==> src/rtl/iiitb_usr_seq.sv <==
// Command sequencer for an 8-bit universal shift register: it loads a word,
// shifts it N times with a selectable serial fill, streams the bits shifted out and returns the final word.
module iiitb_usr_seq #(
  parameter int WIDTH = 8,
  parameter int CNT_W = 4
) (
  input  logic             clock,
  input  logic             clear,
  input  logic             cmd_valid,
  output logic             cmd_ready,
  input  logic [WIDTH-1:0] cmd_data,
  input  logic             cmd_dir,
  input  logic [CNT_W-1:0] cmd_count,
  input  logic [1:0]       cmd_fill,
  input  logic             ser_in,
  output logic             ser_out,
  output logic             ser_valid,
  output logic             done,
  output logic [WIDTH-1:0] result,
  output logic [1:0]       usr_select,
  output logic [WIDTH-1:0] usr_data_in,
  output logic             usr_sl_ser,
  output logic             usr_sr_ser,
  input  logic [WIDTH-1:0] usr_data_out
);

  typedef enum logic [1:0] {
    S_IDLE  = 2'd0,
    S_LOAD  = 2'd1,
    S_SHIFT = 2'd2,
    S_DONE  = 2'd3
  } state_e;

  localparam logic [1:0] SEL_LEFT  = 2'b00;
  localparam logic [1:0] SEL_RIGHT = 2'b01;
  localparam logic [1:0] SEL_LOAD  = 2'b10;
  localparam logic [1:0] SEL_HOLD  = 2'b11;

  localparam logic [1:0] FILL_ZERO = 2'b00;
  localparam logic [1:0] FILL_ONE  = 2'b01;
  localparam logic [1:0] FILL_PIN  = 2'b10;

  localparam logic [CNT_W-1:0] CNT_MAX = CNT_W'(WIDTH);
  localparam logic [CNT_W-1:0] CNT_ONE = CNT_W'(1);

  state_e           state_q, state_d;
  logic [WIDTH-1:0] data_q, data_d;
  logic             dir_q, dir_d;
  logic [1:0]       fill_q, fill_d;
  logic [CNT_W-1:0] cnt_q, cnt_d;
  logic [WIDTH-1:0] result_q, result_d;
  logic             done_q, done_d;

  logic shifting;
  logic ser_bit;
  logic fill_bit;

  // NOTE: sequential state uses non-blocking assignments only, so every
  // register samples the pre-edge value of every other register.
  always_ff @(posedge clock or posedge clear) begin
    if (clear) begin
      state_q  <= S_IDLE;
      data_q   <= '0;
      dir_q    <= 1'b0;
      fill_q   <= 2'b00;
      cnt_q    <= '0;
      result_q <= '0;
      done_q   <= 1'b0;
    end else begin
      state_q  <= state_d;
      data_q   <= data_d;
      dir_q    <= dir_d;
      fill_q   <= fill_d;
      cnt_q    <= cnt_d;
      result_q <= result_d;
      done_q   <= done_d;
    end
  end

  // Held low during clear so a host never sees the sequencer as idle while reset is asserted.
  assign cmd_ready = (state_q == S_IDLE) && !clear;

  // NOTE: every variable gets its hold value before the case statement, so
  // no path leaves one unassigned and no latch is inferred.
  always_comb begin
    state_d  = state_q;
    data_d   = data_q;
    dir_d    = dir_q;
    fill_d   = fill_q;
    cnt_d    = cnt_q;
    result_d = result_q;
    done_d   = 1'b0;

    case (state_q)
      S_IDLE: begin
        if (cmd_valid && cmd_ready) begin
          data_d  = cmd_data;
          dir_d   = cmd_dir;
          fill_d  = cmd_fill;
          cnt_d   = (cmd_count > CNT_MAX) ? CNT_MAX : cmd_count;
          state_d = S_LOAD;
        end
      end
      S_LOAD: begin
        state_d = (cnt_q == '0) ? S_DONE : S_SHIFT;
      end
      S_SHIFT: begin
        cnt_d = cnt_q - CNT_ONE;
        if (cnt_q <= CNT_ONE) begin
          state_d = S_DONE;
        end
      end
      S_DONE: begin
        result_d = usr_data_out;
        done_d   = 1'b1;
        state_d  = S_IDLE;
      end
      default: begin
        state_d = S_IDLE;
      end
    endcase
  end

  // The outgoing bit is read live from the register, which also serves as the rotate feedback.
  always_comb begin
    shifting = (state_q == S_SHIFT);
    ser_bit  = dir_q ? usr_data_out[WIDTH-1] : usr_data_out[0];

    case (fill_q)
      FILL_ZERO: fill_bit = 1'b0;
      FILL_ONE:  fill_bit = 1'b1;
      FILL_PIN:  fill_bit = ser_in;
      default:   fill_bit = ser_bit;
    endcase

    case (state_q)
      S_LOAD:  usr_select = SEL_LOAD;
      S_SHIFT: usr_select = dir_q ? SEL_LEFT : SEL_RIGHT;
      default: usr_select = SEL_HOLD;
    endcase
  end

  assign ser_out     = shifting & ser_bit;
  assign ser_valid   = shifting;
  assign usr_sl_ser  = shifting & dir_q & fill_bit;
  assign usr_sr_ser  = shifting & ~dir_q & fill_bit;
  // data_q only changes on the accepting edge, so outside LOAD it still holds the last loaded word.
  assign usr_data_in = data_q;
  assign result      = result_q;
  assign done        = done_q;

endmodule

==> config.mk <==
export PLATFORM = ihp-sg13g2
export DESIGN_NAME = iiitb_usr_seq
export DESIGN_NICKNAME = d
export VERILOG_FILES = /design/src/rtl/iiitb_usr_seq.sv
export SDC_FILE = /design/constraint.sdc
export NUM_CORES = 1
export LEC_CHECK = 0
export ABC_AREA = 1
export ABC_CLOCK_PERIOD_IN_PS = 2000
export BUFFER_PORTS_ARGS = -buffer_cell sg13g2_buf_4
export CAP_MARGIN = 20
export CORE_UTILIZATION = 53
export CTS_CLUSTER_DIAMETER = 120
export DETAILED_ROUTE_END_ITERATION = 12
export PLACE_DENSITY = 0.9
export SLEW_MARGIN = 20
export SYNTH_ARGS = -nofsm -noshare
export SYNTH_HDL_FRONTEND = slang
export SYNTH_SLANG_ARGS = --single-unit
==> constraint.sdc <==
create_clock -name clock -period 2 [get_ports clock]
set_input_delay 0.2 -clock clock [delete_from_list [all_inputs] [get_ports clock]]
set_output_delay 0.2 -clock clock [all_outputs]
set_load 0.01 [all_outputs]
-- Word-level counts from Yosys, hierarchy flattened
Cells that the tools add are included.
- add/sub/neg operators: 1
- order comparisons: 2
- equal/unequal tests: 7
- mux-type cells: 12
- bitwise operators: 6
- reductions and logical operators: 10
- operators with widths (operator ; count):
    2-to-1 mux 4 bit ; 2
    case mux 2 bit (4 select lines) ; 1
    case mux 4 bit (2 select lines) ; 1
    equality test 2 bit (second input constant) ; 3
    AND reduction 2 bit ; 3
    AND 1 bit ; 5
    equality test 2 x 1 -> 1 bit (second input constant) ; 2
    > comparator 4 bit (second input constant) ; 1
    <= comparator 4 x 1 -> 1 bit (second input constant) ; 1
    zero test 2 bit ; 2
    zero test 4 bit ; 1
    2-to-1 mux 1 bit ; 4
    2-to-1 mux 2 bit ; 2
    inequality test 2 x 1 -> 1 bit (second input constant) ; 2
    case mux 2 bit (2 select lines) ; 1
    subtractor 4 x 1 -> 4 bit (second input constant) ; 1
    case mux 1 bit (3 select lines) ; 1
    logical AND 1 bit ; 2
    nonzero test 2 bit ; 1
    zero test 1 bit ; 1
    NOT 1 bit ; 1
- register bits: 26
- bits of input ports: 27
- output and inout port bits: 24
- logic and storage cells: 45

-- Logic depth before layout (Yosys ltp)
Gate-level depths: netlist (run 1).
- word-level depth: 5
- mapped depth: 6
- gate-level depth less buffers: 6

-- Worst setup path after synthesis (run 1)
OpenSTA, ideal clock, no wires.
- path kind: reg-to-output
- start: register state_q[1]
- end: output usr_sr_ser
- data arrival time: 0.685 ns
- path slack: 1.115 ns
- cell stages (with the launch flop): 5
- cell sequence: dfrbpq_1 -> inv_1 -> nor2_2 -> nand2_1 -> nor3_1
- longest elaborated chain between the ends: 3
- ends and longest elaborated chain (element ; line ; text):
    start, declared ; 46 ; state_e state_q, state_d;
    start signal, assigned ; 70 ; state_q <= state_d;
    equality test 2 bit ; 126 ; shifting = (state_q == S_SHIFT);
    via ser_valid ; 17 ; output logic ser_valid,
    AND 1 bit (2 in a row) ; 146 ; assign usr_sr_ser = shifting & ~dir_q & fill_bit;
    end, declared ; 23 ; output logic usr_sr_ser,
The timed path passes the listed nets, and every way through them passes these cells.

-- Worst setup path after layout (run 1)
- start: register state_q[1]
- end: output usr_sr_ser
- longest elaborated chain between the ends: 3
- ends and longest elaborated chain (element ; line):
    equality test 2 bit ; 126
    AND 1 bit (2 in a row) ; 146
No other way between the ends.

==> results of run 1 <==
how the worst min path moves through the flow:
stage | slack [ps] | start | to
global placement | 290 | usr_data_in[1]$_DFFE_PP0P_ | usr_data_in[1]$_DFFE_PP0P_
detailed placement | 290 | usr_data_in[3]$_DFFE_PP0P_ | usr_data_in[3]$_DFFE_PP0P_
finish | 160 | cmd_fill[1] | fill_q[1]$_DFFE_PP0P_
floorplan | 280 | fill_q[1]$_DFFE_PP0P_ | fill_q[1]$_DFFE_PP0P_
global route | 140 | cmd_data[3] | usr_data_in[3]$_DFFE_PP0P_
CTS | 150 | cmd_fill[1] | fill_q[1]$_DFFE_PP0P_
layout by cell type, fill, tap and decap left out:
| cell | count |
|---|---|
| nor2b_1 | 2 |
| buf_1 | 7 |
| mux2_1 | 7 |
| inv_2 | 3 |
| a21oi_1 | 5 |
| nor3_2 | 1 |
| nor2_1 | 6 |
| nor2b_2 | 1 |
| xor2_1 | 1 |
| nand2_2 | 3 |
| buf_2 | 5 |
| buf_4 | 50 |
| nand3_1 | 3 |
| nand2_1 | 32 |
| inv_1 | 22 |
| nor2_2 | 2 |
| and2_1 | 1 |
| dfrbpq_1 | 26 |
| nor3_1 | 4 |
| o21ai_1 | 16 |
per-layer routing:
metal / wire length (um) / vias to the layer above / global-route usage
Metal1: - / 566 / -
Metal2: 2600 / 461 / 0.192
Metal3: 1920 / 24 / 0.0942
Metal4: 135 / 0 / 0
Metal5: 0 / - / 0
synth_stat cells:
cell type / count
nand2_1: 32
dfrbpq_1: 26
inv_1: 20
o21ai_1: 16
mux2_1: 7
nor2_1: 6
a21oi_1: 5
nor3_1: 4
buf_4: 3
inv_2: 3
nand2_2: 3
nand3_1: 3
nor2_2: 2
nor2b_1: 2
and2_1: 1
nor2b_2: 1
nor3_2: 1
xor2_1: 1
worst max-delay path, stage by stage, from the launching register on:
cell and delay (ps):
dfrbpq_1 270, inv_1 70, nor2_2 80, nand2_1 80, nor3_1 140, buf_4 130
cells by family after synthesis:
group                  Yosys count  share of synthesized area
multiplexers                     7                     0.0570
XOR/XNOR                         1                    0.00651
AND/OR/NAND/NOR                 55                      0.202
buffers and inverters           26                     0.0781
AO/OA/AOI/OAI                   21                     0.0854
flip-flops                      26                      0.571
report_power, final:
group          internal, uW  switching (uW)  total [uW]
clock                  53.4             106         159
sequential             1040             110        1150
combinational           423             381         804
total                  1510             597        2110
registers in the layout, summed over array words and instances (netlist names):
name	count
result	8
usr_data_in	8
cnt_q	4
fill_q	2
state_q	2
dir_q	1
done	1
final cells by class:
cell class	count	area (um2)	area share
Inverter	23	131	0.0433
Sequential cell	26	1270	0.422
Clock inverter	2	10.9	0.00361
Multi-Input combinational cell	84	782	0.259
Clock buffer	5	45.4	0.0150
Timing Repair Buffer	57	777	0.257
metrics by stage:
step / instance area [um2] / hold slack, ps / power [uW]
CTS: 3020 / 155 / 2120
detailed placement: 2960 / 292 / 1960
global placement: 2960 / 285 / 1930
global route: 3020 / 143 / 2230
floorplan: 2230 / 279 / 1550
finish: 3020 / 156 / 2110
==> impl_metrics.env, run 1 <==
export IMPL_status="completed"
export IMPL_antenna_found_initial=0
export IMPL_dp_cells=190
export IMPL_fmax_mhz=858
export IMPL_setup_violations_final=0
export IMPL_startpoint="state_q[1]$_DFFE_PP0P_"
export IMPL_num_rows=16
export IMPL_critPathMaxFanout=6
export IMPL_min_period_ps=1170
export IMPL_rr_endpoint="usr_data_in[6]$_DFFE_PP0P_"
export IMPL_critPathArrivalTime_ps=970
export IMPL_r2r_start="state_q[0]$_DFFE_PP0P_"
export IMPL_grt_pass1_wl_mm=7.25
export IMPL_power_density_nw_per_um2=699
export IMPL_track_usage=0.0684
export IMPL_r2r_slack_ps=1020
export IMPL_post_place_ws_ps=1050
export IMPL_rr_worst_depth=4
export IMPL_die_h_um=99.9
export IMPL_path_clk_slew_ps=70
export IMPL_setup_ws_ps=835
export IMPL_tightest_slew_ps=230
export IMPL_taps=0
export IMPL_clkLatencyLatePin_ps=200
export IMPL_diodes=0
export IMPL_grt_overflow=0
export IMPL_ios=51
export IMPL_ys_ff_latch=26
export IMPL_stdcell_count=197
export IMPL_drc_errors=0
export IMPL_dieArea_um2=9970
export IMPL_hold_violations=0
export IMPL_htree_levels=2
export IMPL_cts_repair_resized=0
export IMPL_die_w_um=99.9
export IMPL_clock_skew_final_ps=5.68
export IMPL_worstSetupPathType="reg2out"
export IMPL_yosysWarningCount=1
export IMPL_start_util=0.573
export IMPL_rsz0062_at_grt="false"
export IMPL_syn_avg_cell_area_um2=16.4
export IMPL_required_ps=1800
export IMPL_worst_slew_margin_rel=0.908
export IMPL_fin_util=0.776
export IMPL_dp_hpwl_mm=3.90
export IMPL_cts_root_buffer_cell="buf_2"
export IMPL_cap_violations=0
export IMPL_viasPerCell=5.34
export IMPL_ant_nets=0
export IMPL_wirelength_mm=4.65
export IMPL_core_area_um2=3890
export IMPL_cts_sinks=26
export IMPL_min_path_type="in2reg"
export IMPL_fin_nets=224
export IMPL_min_path_cells=3
export IMPL_clock_path_buffers=2
export IMPL_cts_setup_buffers=0
export IMPL_cts_hold_buf=0
export IMPL_drive_gt1_frac=0.330
export IMPL_synth_top_cell_area_share=0.571
export IMPL_endpoint="usr_sr_ser"
export IMPL_nFillCells=174
export IMPL_grt_start_max_net_pins=9
export IMPL_grt_pass1_vias=1103
export IMPL_port_buffer_count=50
export IMPL_power_leakage_uw=0.0777
export IMPL_drv_slew=0
export IMPL_netlist_area_um2=2230
export IMPL_irDropWorstVdd_v=0.00522
export IMPL_startpoint_type="flop"
export IMPL_cts_tree="built"
export IMPL_yosysTopAreaCell="dfrbpq_1"
export IMPL_wire_per_inst_um=23.6
export IMPL_via_count=1051
export IMPL_syn_nets=163
export IMPL_end_kind="output pin"
export IMPL_yosysSeqAreaShare=0.571
export IMPL_synth_area_top_cells="dfrbpq_1 57%, nand2_1 10%, o21ai_1 6.5%"
export IMPL_drv_fanout=0
export IMPL_synthCells=136
export IMPL_setup_tns_ps=0
export IMPL_first_iter_violations=87
export IMPL_yosysUniqueCellTypes=18
export IMPL_cts_buffers=5
export IMPL_fin_crit_sh=0.583
export IMPL_areaGrowthSynthToFinish_pct=35.4
export IMPL_drt_pass1_iter_count=4
export IMPL_gp_congestion=0.497
No activity file was read; power rests on OpenSTA's default activity.
==> run 2, diff against run 1 <==
--- a/config.mk
+++ b/config.mk
@@ -5,14 +5,14 @@
 export SDC_FILE = /design/constraint.sdc
 export NUM_CORES = 1
 export LEC_CHECK = 0
-export ABC_AREA = 1
-export ABC_CLOCK_PERIOD_IN_PS = 2000
+export ABC_AREA = 0
+export ABC_CLOCK_PERIOD_IN_PS = 1200
 export BUFFER_PORTS_ARGS = -buffer_cell sg13g2_buf_4
 export CAP_MARGIN = 20
-export CORE_UTILIZATION = 53
+export CORE_UTILIZATION = 49
 export CTS_CLUSTER_DIAMETER = 120
 export DETAILED_ROUTE_END_ITERATION = 12
-export PLACE_DENSITY = 0.9
+export PLACE_DENSITY = 0.85
 export SLEW_MARGIN = 20
 export SYNTH_ARGS = -nofsm -noshare
 export SYNTH_HDL_FRONTEND = slang
==> constraint.sdc (replaced) <==
create_clock -name clock -period 1.2 [get_ports clock]
set_input_delay 0.12 -clock clock [delete_from_list [all_inputs] [get_ports clock]]
set_output_delay 0.12 -clock clock [all_outputs]
set_load 0.01 [all_outputs]
==> impl_metrics.env, run 2 <==
export IMPL_num_rows=17
export IMPL_gp_congestion=0.547
export IMPL_ys_flop_type="dfrbpq_1"
export IMPL_startpoint_type="flop"
export IMPL_mostFrequentLayoutCells="50 x buf_4, 24 x dfrbpq_1, 21 x mux2_1, 8 x inv_1, 7 x buf_1"
export IMPL_combPwrFrac=0.371
export IMPL_end_kind="output pin"
export IMPL_final_common_cell="buf_4"
export IMPL_cap_violations=0
export IMPL_die_w_um=101
export IMPL_cp_cell_sequence="mux2_1 > or2_1 > a22oi_1 > nor3_2 > buf_4"
export IMPL_min_path_type="in2reg"
export IMPL_antenna_found_initial=0
export IMPL_critPathArrivalTime_ps=1000
export IMPL_fin_crit_sh=0.936
export IMPL_syn_nets=124
export IMPL_die_h_um=101
export IMPL_clock_skew_final_ps=6.45
export IMPL_start_util=0.507
export IMPL_synth_common_cells="26 x dfrbpq_1, 21 x mux2_1, 6 x inv_1, 6 x nor3_1, 6 x o21ai_1"
export IMPL_setup_tns_ps=0
export IMPL_viasPerCell=5.65
export IMPL_dieArea_um2=10200
export IMPL_drv_slew=0
export IMPL_rsz0062_at_grt="false"
export IMPL_synth_area_top_cells="dfrbpq_1 59%, mux2_1 18%, nor3_1 2.5%"
export IMPL_min_period_ps=1120
export IMPL_fmax_mhz=890
export IMPL_yosysTopAreaCell="dfrbpq_1"
export IMPL_drive_gt1_frac=0.392
export IMPL_power_density_nw_per_um2=1200
export IMPL_irDropWorstVdd_v=0.00515
export IMPL_grt_pass1_vias=1001
export IMPL_drt_pass1_iter_count=4
export IMPL_port_buffer_count=50
export IMPL_switching_share=0.250
export IMPL_diodes=0
export IMPL_ys_ff_latch=26
export IMPL_worst_slew_margin_rel=0.905
export IMPL_worstSetupPathType="reg2out"
export IMPL_critPathMaxFanout=5
export IMPL_taps=0
export IMPL_first_iter_violations=41
export IMPL_cts_buffers=5
export IMPL_hold_violations=0
export IMPL_clkLatencyLatePin_ps=200
export IMPL_ios=51
export IMPL_synthCells=97
export IMPL_p_int_uw=2630
export IMPL_cpPeakStageDelay_ps=230
export IMPL_tightest_slew_ps=238
export IMPL_dp_hpwl_mm=3.53
export IMPL_drv_fanout=0
export IMPL_power_leakage_uw=0.103
export IMPL_grt_start_max_net_pins=9
export IMPL_required_ps=1080
export IMPL_netlist_area_um2=2140
export IMPL_path_clk_slew_ps=70
export IMPL_via_count=893
export IMPL_synth_most_common_cell="dfrbpq_1"
export IMPL_drc_errors=0
export IMPL_grt_overflow=0
export IMPL_status="completed"
export IMPL_syn_avg_cell_area_um2=22.1
export IMPL_htree_levels=2
export IMPL_cts_hold_buf=0
export IMPL_core_area_um2=4230
export IMPL_wire_per_inst_um=26.5
export IMPL_areaGrowthSynthToFinish_pct=37.1
export IMPL_cts_root_buffer_cell="buf_2"
export IMPL_grt_pass1_wl_mm=6.60
export IMPL_clock_path_buffers=2
export IMPL_track_usage=0.0592
export IMPL_cts_tree="built"
export IMPL_cts_sinks=26
export IMPL_critical_path_slowest_cell="dfrbpq_2"
export IMPL_fin_util=0.695
export IMPL_synth_top_cell_area_share=0.595
export IMPL_yosysSeqAreaShare=0.595
export IMPL_yosysUniqueCellTypes=20
export IMPL_wirelength_mm=4.19
export IMPL_yosysWarningCount=1
export IMPL_p_clk_frac=0.073
export IMPL_pwr_share_seq=0.555
export IMPL_p_sw_uw=878
export IMPL_setup_violations_final=0
export IMPL_ant_nets=0
export IMPL_fin_nets=185
-- run 2: power by group through the flow --
stage / Sequential [uW] / Clock, uW / Combinational, uW
global route: 1990 / 294 / 1420
CTS: 1940 / 265 / 1320
finish: 1950 / 257 / 1300
detailed placement: 1970 / 0 / 1310
floorplan: 1970 / 0 / 669
global placement: 1950 / 0 / 1270
-- run 2: path summary, 6_finish.rpt --
path | startpoint | endpoint | slack, ps | cells after the start
worst max-delay path | dir_q$_DFFE_PP0P_ | usr_sr_ser | 80 | 5
worst min-delay path | cmd_dir | dir_q$_DFFE_PP0P_ | 100 | 2
worst max register to register | state_q[1]$_DFFE_PP0P_ | cnt_q[3]$_DFFE_PP0P_ | 240 | 5
worst min register to register | cnt_q[2]$_DFFE_PP0P_ | cnt_q[2]$_DFFE_PP0P_ | 320 | 2
max in group asynchronous | clear | usr_data_in[1]$_DFFE_PP0P_ | 710 | 3
min in group asynchronous | clear | state_q[1]$_DFFE_PP0P_ | 190 | 2
-- run 2: area by class of cell --
| class | count | area, um2 |
|---|---|---|
| clock inverter | 2 | 10.9 |
| timing repair buffer | 57 | 777 |
| clock buffer | 5 | 45.4 |
| inverter | 7 | 39.9 |
| fill | 202 | 1290 |
| sequential | 26 | 1280 |
| multi-input combinational | 61 | 786 |
-- run 2: per-stage QoR --
stage / power [uW] / cell area (um2) / worst slack (ps) / hold WS [ps] / instances
floorplan: 2630 / 2140 / 360 / 251 / 97
global placement: 3220 / 2860 / 274 / 304 / 151
detailed placement: 3280 / 2860 / 249 / 298 / 151
CTS: 3530 / 2920 / 58.8 / 92.3 / 158
global route: 3700 / 2940 / 2.40 / 74.6 / 158
finish: 3510 / 2940 / 76.7 / 100 / 158
-- run 2: kinds of logic after synthesis --
family,synth area share
flops,0.595
simple gates,0.114
mux,0.178
compound gates,0.0686
buf+inv,0.0449
-- run 2: routing by layer --
metal   vias up  global-route usage  wire length, um
Metal1      479                   -                -
Metal2      405               0.156             2370
Metal3        9              0.0899             1790
Metal4        0                   0               25
Metal5        -                   0                0
-- run 2: worst max-delay path, delay by kind of cell, from the launching register on --
kind                   cells  cell delay [ps]
DFF                        1              230
muxes                      1              170
and+or+nand+nor            2              170
AOI/OAI and AO/OA          1              140
buffers and inverters      1               80
-- run 2: timing repair --
item	4_1_cts	5_1_grt
setup buffers	0	0
gates resized for setup	0	4
setup endpoints to repair	0	4
==> run 3, diff against run 2 <==
--- a/config.mk
+++ b/config.mk
@@ -9,11 +9,12 @@
 export ABC_CLOCK_PERIOD_IN_PS = 1200
 export BUFFER_PORTS_ARGS = -buffer_cell sg13g2_buf_4
 export CAP_MARGIN = 20
+export CORE_MARGIN = 20
 export CORE_UTILIZATION = 49
 export CTS_CLUSTER_DIAMETER = 120
+export CTS_CLUSTER_SIZE = 4
 export DETAILED_ROUTE_END_ITERATION = 12
 export PLACE_DENSITY = 0.85
-export SLEW_MARGIN = 20
 export SYNTH_ARGS = -nofsm -noshare
 export SYNTH_HDL_FRONTEND = slang
 export SYNTH_SLANG_ARGS = --single-unit
==> impl_metrics.env, run 3 (synthesized netlist as in run 2, its figures left out) <==
export IMPL_htree_levels=2
export IMPL_worst_slew_margin_rel=0.905
export IMPL_first_iter_violations=48
export IMPL_metal4RoutedLength_um=18
export IMPL_cts_buffers=5
export IMPL_clock_skew_final_ps=5.67
export IMPL_fin_crit_sh=0.914
export IMPL_wire_per_inst_um=28.6
export IMPL_startpoint_type="flop"
export IMPL_r2r_start="state_q[1]$_DFFE_PP0P_"
export IMPL_r2r_slack_ps=270
export IMPL_cap_violations=0
export IMPL_drt_pass1_iter_count=4
export IMPL_gp_congestion=0.519
export IMPL_drive_gt1_frac=0.401
export IMPL_hold_violations=0
export IMPL_min_period_ps=1100
export IMPL_min_from="cmd_data[1]"
export IMPL_drc_errors=0
export IMPL_grt_pass1_wl_mm=6.78
export IMPL_stdcell_count=157
export IMPL_fmax_mhz=911
export IMPL_rr_endpoint="cnt_q[3]$_DFFE_PP0P_"
export IMPL_fin_nets=184
export IMPL_track_usage=0.0568
export IMPL_ant_nets=0
export IMPL_ios=51
export IMPL_areaGrowthSynthToFinish_pct=36.9
export IMPL_cts_hold_buf=0
export IMPL_clkLatencyLatePin_ps=200
export IMPL_min_path_type="in2reg"
export IMPL_cts_tree="built"
export IMPL_worstSetupPathType="reg2out"
export IMPL_irDropWorstVdd_v=0.00556
export IMPL_grt_start_max_net_pins=9
export IMPL_power_leakage_uw=0.0922
export IMPL_tightest_slew_ps=239
export IMPL_critPathMaxFanout=5
export IMPL_die_w_um=106
export IMPL_start_util=0.538
export IMPL_path_clk_slew_ps=80
export IMPL_status="completed"
export IMPL_setup_violations_final=0
export IMPL_cts_sinks=26
export IMPL_viasPerCell=5.73
export IMPL_power_density_nw_per_um2=1200
export IMPL_core_area_um2=3980
export IMPL_drv_slew=0
export IMPL_setup_tns_ps=0
export IMPL_port_buffer_count=50
export IMPL_min_path_cells=2
export IMPL_mostFrequentLayoutCells="51 x buf_4, 24 x dfrbpq_1, 21 x mux2_1, 8 x inv_1"
export IMPL_wl_metal3_mm=1.91
export IMPL_end_kind="output pin"
export IMPL_dp_hpwl_mm=3.79
export IMPL_drv_fanout=0
export IMPL_wirelength_mm=4.49
export IMPL_critPathArrivalTime_ps=980
export IMPL_min_to="usr_data_in[1]$_DFFE_PP0P_"
export IMPL_taps=0
export IMPL_via_count=900
export IMPL_diodes=0
export IMPL_grt_overflow=0
export IMPL_antenna_found_initial=0
export IMPL_grt_pass1_vias=951
export IMPL_die_h_um=106
export IMPL_rsz0062_at_grt="false"
export IMPL_num_rows=16
export IMPL_clock_path_buffers=2
export IMPL_dp_cells=150
export IMPL_holdWs_ps=102
export IMPL_cts_root_buffer_cell="buf_2"
export IMPL_final_common_cell="buf_4"
export IMPL_wl_metal2_mm=2.56
export IMPL_cts_setup_buffers=0
export IMPL_rr_worst_depth=5
export IMPL_dieArea_um2=11300
export IMPL_required_ps=1080
-- run 3: changes by cell type in the layout (fill, tap and decap cells not counted) --
cell    delta
buf_1      -3
buf_2      +1
buf_4      +1
nor3_1     +1
nor3_2     -1
-- run 3: stage by stage --
stage                     setup slack [ps]  total power (uW)  cell area [um2]  utilization
after global routing                  23.5              3700             2930        0.737
final                                  103              3520             2930        0.737
after CTS                             26.2              3540             2920        0.734
after detailed placement               244              3280             2860        0.720
after global placement                 270              3240             2860        0.720
after floorplan                        360              2630             2140            -
-- run 3: worst max-delay path, cell delays in order (launching register included) --
cell	delay, ps
dfrbpq_2	230
mux2_1	180
or2_1	110
a22oi_1	120
nor3_1	70
buf_4	80
-- run 3: how the worst max path moves through the flow --
stage                           startpoint                         end  cells after the start  slack, ps
floorplan           state_q[0]$_DFFE_PP0P_        cnt_q[0]$_DFFE_PP0P_                      5        360
CTS                      dir_q$_DFFE_PP0P_                  usr_sl_ser                      5         30
detailed placement                   clear       fill_q[1]$_DFFE_PP0P_                      5        240
global placement                     clear  usr_data_in[6]$_DFFE_PP0P_                      5        270
finish                   dir_q$_DFFE_PP0P_                  usr_sr_ser                      5        100
global route             dir_q$_DFFE_PP0P_                  usr_sr_ser                      5         20
-- run 3: routing by layer --
layer | GRT usage | vias up | share of wire
Metal3 | 0.0849 | 3 | 0.43
Metal1 | - | 476 | -
Metal2 | 0.151 | 421 | 0.57
Metal4 | 0 | 0 | 0.0040
Metal5 | 0 | - | 0
-- run 3: report_power, final --
group	total, uW	internal (uW)	switching [uW]
combinational	1310	790	517
sequential	1950	1750	193
clock	265	89.1	176
total	3520	2630	886
-- run 3: cell type report --
| class | count | area (um2) |
|---|---|---|
| clock inverter | 2 | 10.9 |
| sequential | 26 | 1280 |
| inverter | 7 | 39.9 |
| fill | 167 | 1050 |
| multi-input combinational | 61 | 778 |
| clock buffer | 5 | 45.4 |
| timing repair buffer | 56 | 778 |
-- run 3: repair_timing --
item	in CTS	in global routing
gates resized for setup	0	3
endpoints found under the setup margin	0	2
hold endpoints to repair	0	0
